$ cat config.mk
export PLATFORM = asap7
export DESIGN_NAME = fifo_rd_ctrl
export DESIGN_NICKNAME = d
export VERILOG_FILES = /design/src/rtl/fifo_rd_ctrl.sv
export SDC_FILE = /design/constraint.sdc
export NUM_CORES = 1
export LEC_CHECK = 0
export BUFFER_PORTS_ARGS = -buffer_cell BUFx3_ASAP7_75t_R
export CAP_MARGIN = 20
export CORE_MARGIN = 1.5
export CORE_UTILIZATION = 50
export CORNER = BC
export CTS_CLUSTER_DIAMETER = 8
export DETAILED_ROUTE_END_ITERATION = 8
export PLACE_DENSITY_LB_ADDON = 0.12
export RECOVER_POWER = 50
export SYNTH_ARGS = -nofsm -noshare
export SYNTH_HDL_FRONTEND = slang
export SYNTH_SLANG_ARGS = --single-unit
$ cat constraint.sdc
# times in ps, capacitances in fF
create_clock -name clk -period 340 [get_ports clk]
set_input_delay 68 -clock clk [delete_from_list [all_inputs] [get_ports clk]]
set_output_delay 68 -clock clk [all_outputs]
set_load 5 [all_outputs]
$ cat src/rtl/fifo_rd_ctrl.sv
// FIFO read controller: pops a FIFO with one-cycle read latency into a 3-entry
// skid buffer and presents it as a valid/ready stream. Optional macro FIFO_RD_CTRL_COUNT_EN adds word_count.
module fifo_rd_ctrl #(
    parameter int DATA_WIDTH = 8
) (
    input  logic                  clk,
    input  logic                  rst,
    input  logic                  enable,
    output logic                  read_en,
    input  logic [DATA_WIDTH-1:0] data_out,
    input  logic                  empty,
    input  logic                  error,
    output logic                  m_valid,
    input  logic                  m_ready,
    output logic [DATA_WIDTH-1:0] m_data,
    output logic                  err_flag
`ifdef FIFO_RD_CTRL_COUNT_EN
    ,
    output logic [15:0]           word_count
`endif
);

    typedef enum logic [1:0] {IDLE, RUN, DRAIN, ERR} state_t;

    state_t                state_q, state_d;
    logic [1:0]            occ_q, occ_d;
    logic                  inflight_q, inflight_d;
    logic                  err_flag_q, err_flag_d;
    logic [DATA_WIDTH-1:0] buf_q [3];
    logic [DATA_WIDTH-1:0] buf_d [3];
    logic [2:0]            pending;
    logic                  xfer;

    // Words already committed (buffered plus the one arriving) bound the pop decision.
    assign pending  = {1'b0, occ_q} + {2'b00, inflight_q};
    assign read_en  = (state_q == RUN) && !empty && (pending < 3'd3);
    assign m_valid  = (occ_q != 2'd0);
    assign m_data   = buf_q[0];
    assign err_flag = err_flag_q;
    assign xfer     = m_valid && m_ready;

    always_comb begin
        state_d = state_q;
        case (state_q)
            IDLE:    if (enable) state_d = RUN;
            RUN: begin
                if (error)        state_d = ERR;
                else if (!enable) state_d = DRAIN;
            end
            DRAIN: begin
                if (error)                                state_d = ERR;
                else if (enable)                          state_d = RUN;
                else if (!inflight_q && occ_q == 2'd0)    state_d = IDLE;
            end
            ERR:     if (!enable && !inflight_q && occ_q == 2'd0) state_d = IDLE;
            default: state_d = IDLE;
        endcase
    end

    always_comb begin
        logic [1:0] wr_idx;
        buf_d      = buf_q;
        occ_d      = occ_q;
        wr_idx     = occ_q;
        inflight_d = read_en;
        err_flag_d = err_flag_q | error;
        // Shift out the head first so an arriving word lands behind the survivors.
        if (xfer) begin
            buf_d[0] = buf_q[1];
            buf_d[1] = buf_q[2];
            wr_idx   = occ_q - 2'd1;
            occ_d    = occ_q - 2'd1;
        end
        if (inflight_q) begin
            for (int i = 0; i < 3; i++) begin
                if (wr_idx == i[1:0]) buf_d[i] = data_out;
            end
            occ_d = occ_d + 2'd1;
        end
    end

    always_ff @(posedge clk or negedge rst) begin
        if (!rst) begin
            state_q    <= IDLE;
            occ_q      <= 2'd0;
            inflight_q <= 1'b0;
            err_flag_q <= 1'b0;
            for (int i = 0; i < 3; i++) buf_q[i] <= '0;
        end else begin
            state_q    <= state_d;
            occ_q      <= occ_d;
            inflight_q <= inflight_d;
            err_flag_q <= err_flag_d;
            for (int i = 0; i < 3; i++) buf_q[i] <= buf_d[i];
        end
    end

`ifdef FIFO_RD_CTRL_COUNT_EN
    logic [15:0] word_count_q, word_count_d;

    always_comb begin
        word_count_d = word_count_q;
        if (xfer && word_count_q != 16'hFFFF) word_count_d = word_count_q + 16'd1;
    end

    always_ff @(posedge clk or negedge rst) begin
        if (!rst) word_count_q <= 16'd0;
        else      word_count_q <= word_count_d;
    end

    assign word_count = word_count_q;
`endif

endmodule

==> flow_metrics.tcl, run 1 <==
set metrics [dict create \
    status "finished clean" \
    cp_max_fo 14 \
    top_usage_layer "M3" \
    ys_top_cells_by_area "DFFASRHQNx1 (45%), AOI211x1 (12%), AND3x1 (6.5%)" \
    skew_ps 2.87 \
    place.gp.congestion 0.510 \
    portBuffers 24 \
    num_rows 25 \
    grt_pass1_wl_um 741 \
    clkTransAtPathRegs_ps 21 \
    drtIter0Drc 17 \
    antenna_cells 0 \
    finalHoldViolCount 0 \
    grt_pass1_vias 1586 \
    synth_compound_area_share_pct 27.9 \
    power_leakage_nw 12.7 \
    firstDrtPassIters 2 \
    fp.coreArea_sq_um 47.7 \
    gr-usage-m4_pct 2.38 \
    wire_per_inst_um 1.73 \
    insertion_delay_ps 38 \
    max-vdd-ir-drop_mv 3.74 \
    tightest_slew_ps 107 \
    synth_ff_type "DFFASRHQNx1" \
    hold_path.class "reg -> reg" \
    period_minus_slack_ps 255 \
    crit_type "reg -> out" \
    utilization_pct 60.2 \
    cap_violations 0 \
    setup_violations 0 \
    fmax_mhz 3920 \
    cts_tree "done" \
    rsz0062_at_grt "no" \
    synthSimpleGateAreaFrac_pct 13.7 \
    yosysSeqAreaShare_pct 44.8 \
    nets 219 \
    viasPerCell 6.42 \
    finalMaxSlewViolations 0 \
    synth_top_area_share_pct 44.8 \
    clock_sinks 30 \
    fp.dieW_um 10.1 \
    ys_top_cells_by_count "DFFASRHQNx1 (30), AND3x1 (19), AO21x1 (18), AOI211x1 (17), INVx1 (14)" \
    drcViolationCount 0 \
    worst_setup_path_start_kind "register" \
    cts_buffers 5 \
    yosysWarnings 1 \
    synthAdderAreaFrac_pct 0 \
    fin_tns_setup_ps 0 \
    rrSetupSlack_ps 129 \
    post_cts_resized 0 \
    place_hpwl_um 321 \
    synthCells 168 \
    m3_usage_pct 12.0 \
    syn_to_final_growth_pct 13.1 \
    htreeDepth 2 \
    wirelength_um 442 \
    grtUsagem2_pct 11.2 \
    clockRootBuffer "BUFx2" \
    synth_area_leader_cell "DFFASRHQNx1" \
    async_flop_share_pct 100 \
    num_vias 1644 \
    start_util_pct 53.2 \
    max_slew_margin_pct 66.4 \
    die-area_sq_um 103 \
    ioPinCount 25 \
    endpoint_kind "output pin" \
    yosysMostFrequentCell "DFFASRHQNx1" \
    postCtsSetupBuffers 0 \
    synth_comb_area_leader "compound AO/OA/AOI/OAI gates" \
    grt_overflow 0 \
    clk_path_buf_depth 2 \
    syn_area_per_cell_sq_um 0.151 \
    drtAntennaViolNets 0 \
    synth-seq-cells 30 \
    synth_xor_area_share_pct 1.32 \
    ys_types 24 \
    layout-drive-gt1-share_pct 24.3 \
    ctsHoldBuffers 0 \
    die_y_um 10.1 \
    power_density_nw_per_um2 23300 \
    grt_usage_pct 5.72 \
    crit_arrival_ps 187 \
    syn_area_sq_um 25.4 \
    grt_max_degree 31 \
    period_share_pct 75.1 \
    crit_required_ps 272 \
]
[power by group]
| group | internal (mW) | leakage, nW | switching [mW] | total [mW] |
|---|---|---|---|---|
| Sequential | 0.218 | 3.67 | 0.0552 | 0.274 |
| Clock | 0.0608 | 0.723 | 0.0487 | 0.109 |
| Combinational | 0.139 | 8.33 | 0.149 | 0.288 |
| Total | 0.418 | 12.7 | 0.253 | 0.671 |
[state kept, by name, indices dropped and copies added, names as in the netlist]
register,count
inflight_q,1
occ_q,2
m_data,8
err_flag,1
state_q,2
buf_q,16
[per-layer routing]
| metal | vias to the layer above | share of wire (%) | routed length, um |
|---|---|---|---|
| M1 | 609 | - | - |
| M2 | 926 | 36 | 157 |
| M3 | 94 | 52 | 229 |
| M4 | 15 | 8.6 | 38 |
| M5 | 0 | 3.8 | 17 |
| M6 | 0 | 0 | 0 |
| M7 | - | 0 | 0 |
[cell families (layout without fill, tap and decap cells)]
group | after synthesis | in the layout
AOI/OAI and AO/OA | 58 | 58
xor gates and xnor gates | 2 | 2
buffers and inverters | 39 | 48
DFF | 30 | 30
other | 1 | 30
and+or+nand+nor | 38 | 38
[through the flow]
stage          setup WS, ps  hold slack [ps]  cells  power (mW)  area (sq um)
4_1_cts                84.0             35.8    256       0.673          28.8
6_report               84.6             36.2    256       0.671          28.7
5_1_grt                78.0             37.8    256       0.695          28.7
3_5_place_dp            106             36.2    248       0.566          27.9
2_1_floorplan           140             34.4    197       0.542          26.7
3_3_place_gp            109             35.6    248       0.560          27.9
[worst max-delay path, stage by stage, from the launching register on]
cell and delay [ps]:
DFFASRHQNx1 81, AO21x1 23, AND4x1 26, BUFx3 18
[cells in the final DEF, fill, tap and decap left out]
cell,count
BUFx12,2
OR3x1,4
BUFx3,22
INVx1,14
BUFx2,7
AND4x1,2
NAND2x1,10
INVx2,2
OA21x2,12
TIEHIx1,30
OAI22x1,1
AND3x1,19
AOI21x1,8
NOR2x1,1
NAND2x2,2
AO21x1,18
OA211x2,1
XNOR2x1,1
XNOR2x2,1
AOI211x1,17
OAI21x1,1
INVx3,1
DFFASRHQNx1,30
[path summary, 6_finish.rpt]
kind / startpoint / end / cells past startpoint
worst max-delay path: inflight_q / read_en / 3
worst min-delay path: err_flag / err_flag / 1
worst max register to register: occ_q[0] / buf_q[5] / 4
worst min register to register: err_flag / err_flag / 1
max in group asynchronous: rst / m_data[5] / 1
min in group asynchronous: rst / buf_q[7] / 1
[cell type report]
class / instances / area, sq um
Clock inverter: 1 / 0.0729
Fill cell: 274 / 19.0
Tap cell: 50 / 1.46
Inverter: 16 / 0.729
Clock buffer: 7 / 0.831
Timing Repair Buffer: 24 / 2.07
Multi-Input combinational cell: 98 / 10.9
Tie cell: 30 / 1.31
Sequential cell: 30 / 11.4
No activity file was read; power rests on OpenSTA's default activity.
==> inputs of run 2 (changes only) <==
clock period = 250 ps   (was 340 ps; I/O delays follow)
==> flow_metrics.tcl, run 2 (synthesis gave the netlist of run 1 again) <==
set metrics [dict create \
    status "finished clean" \
    pre_cts_ws_ps 47.9 \
    syn_to_final_growth_pct 14.4 \
    htreeDepth 2 \
    grt_pass1_vias 1533 \
    cts_buffers 5 \
    fin_tns_setup_ps 0 \
    crit_arrival_ps 181 \
    crit_type "reg -> out" \
    design_area_sq_um 29.0 \
    die-area_sq_um 103 \
    fin_cells 260 \
    ctsHoldBuffers 0 \
    finalHoldViolCount 0 \
    power.total_mw 0.909 \
    num_vias 1611 \
    skew_ps 2.68 \
    power_density_nw_per_um2 31300 \
    place_inst 252 \
    cts_tree "done" \
    crit_required_ps 200 \
    fmax_mhz 4330 \
    tightest_slew_ps 99.4 \
    portBuffers 24 \
    fillers 248 \
    cp_max_fo 18 \
    cap_violations 0 \
    antenna_cells 0 \
    worst_slack_ps 19.0 \
    p_int_mw 0.567 \
    fp.coreArea_sq_um 47.7 \
    multi_input_area_sq_um 10.9 \
    p_seq_share_pct 40.2 \
    utilization_pct 60.8 \
    die_y_um 10.1 \
    ioPinCount 25 \
    insertion_delay_ps 37 \
    firstDrtPassIters 3 \
    place_hpwl_um 321 \
    whs_ps 23.9 \
    p_sw_mw 0.342 \
    comb_power_share_pct 44.4 \
    worst_setup_path_start_kind "register" \
    layout.area.seq_sq_um 11.4 \
    endpoint_kind "output pin" \
    place.gp.congestion 0.511 \
    p_sw_share_pct 37.6 \
    drcViolationCount 0 \
    wirelength_um 465 \
    nets 223 \
    post_cts_resized 0 \
    period_share_pct 92.4 \
    power_leakage_nw 13.1 \
    start_util_pct 53.2 \
    clock_sinks 30 \
    grt_usage_pct 5.98 \
    drtAntennaViolNets 0 \
    grt_overflow 0 \
    drtIter0Drc 36 \
    max_slew_margin_pct 68.9 \
    finalMaxSlewViolations 0 \
    postPlaceCellArea_sq_um 28.2 \
    period_minus_slack_ps 231 \
    clk_path_buf_depth 2 \
    top_register "buf_q" \
    grt_max_degree 31 \
    num_rows 25 \
    setup_violations 0 \
    layout-drive-gt1-share_pct 25.7 \
    hold_path.class "in -> reg" \
    clockRootBuffer "BUFx2" \
    clockPowerShare_pct 15.3 \
    wire_per_inst_um 1.79 \
    final_cell_mix "DFFASRHQNx1 (30), TIEHIx1 (30), BUFx3 (27)" \
    viasPerCell 6.20 \
    postCtsSetupBuffers 0 \
    max-vdd-ir-drop_mv 4.21 \
    largest_reg_flops 16 \
    fp.dieW_um 10.1 \
    clkTransAtPathRegs_ps 22 \
    rsz0062_at_grt "no" \
    grt_pass1_wl_um 762 \
]
==> run 2: cell types whose count changed in the layout (fill, tap and decap cells not counted) <==
cell / previous run / this run
BUFx8: 0 / 1
BUFx12: 2 / 1
INVx3: 1 / 0
BUFx3: 22 / 27
==> run 2: worst max-delay path, cell delays in order (launching register included) <==
cell	delay [ps]
DFFASRHQNx1	71
NAND2x2	45
BUFx3	26
==> run 2: final cells by class <==
type                    instances  share of cell area, %
well taps                      50                   5.02
tie cells                      30                   4.52
flip-flops and latches         30                   39.2
multi-input cells              98                   37.5
repair buffers                 28                   8.38
clock buffers                   8                   2.91
inverters                      16                   2.51
==> run 2: power groups by stage <==
stage	Combinational, mW	Sequential [mW]	Clock (mW)
after global routing	0.422	0.371	0.148
after CTS	0.406	0.366	0.141
final	0.404	0.366	0.139
after floorplan	0.389	0.348	0
after global placement	0.401	0.369	0
after detailed placement	0.405	0.372	0
==> run 2: path summary, 6_finish.rpt <==
path                                  start  cells after the start  slack (ps)         to
worst max-delay path               occ_q[0]                      2          19    m_valid
worst max register to register     occ_q[0]                      4          44   buf_q[1]
worst min register to register     err_flag                      1          36   err_flag
max in group asynchronous               rst                      1         202  buf_q[13]
min in group asynchronous               rst                      1          26  m_data[2]
worst min-delay path            data_out[1]                      3          24   buf_q[9]
==> run 2: metal layers <==
layer,global-route usage [%],vias to the layer above,routed length [um]
M6,0,0,0
M4,2.42,18,39
M7,0,-,0
M2,12.4,899,175
M3,12.1,77,232
M5,2.13,0,18
M1,-,617,-
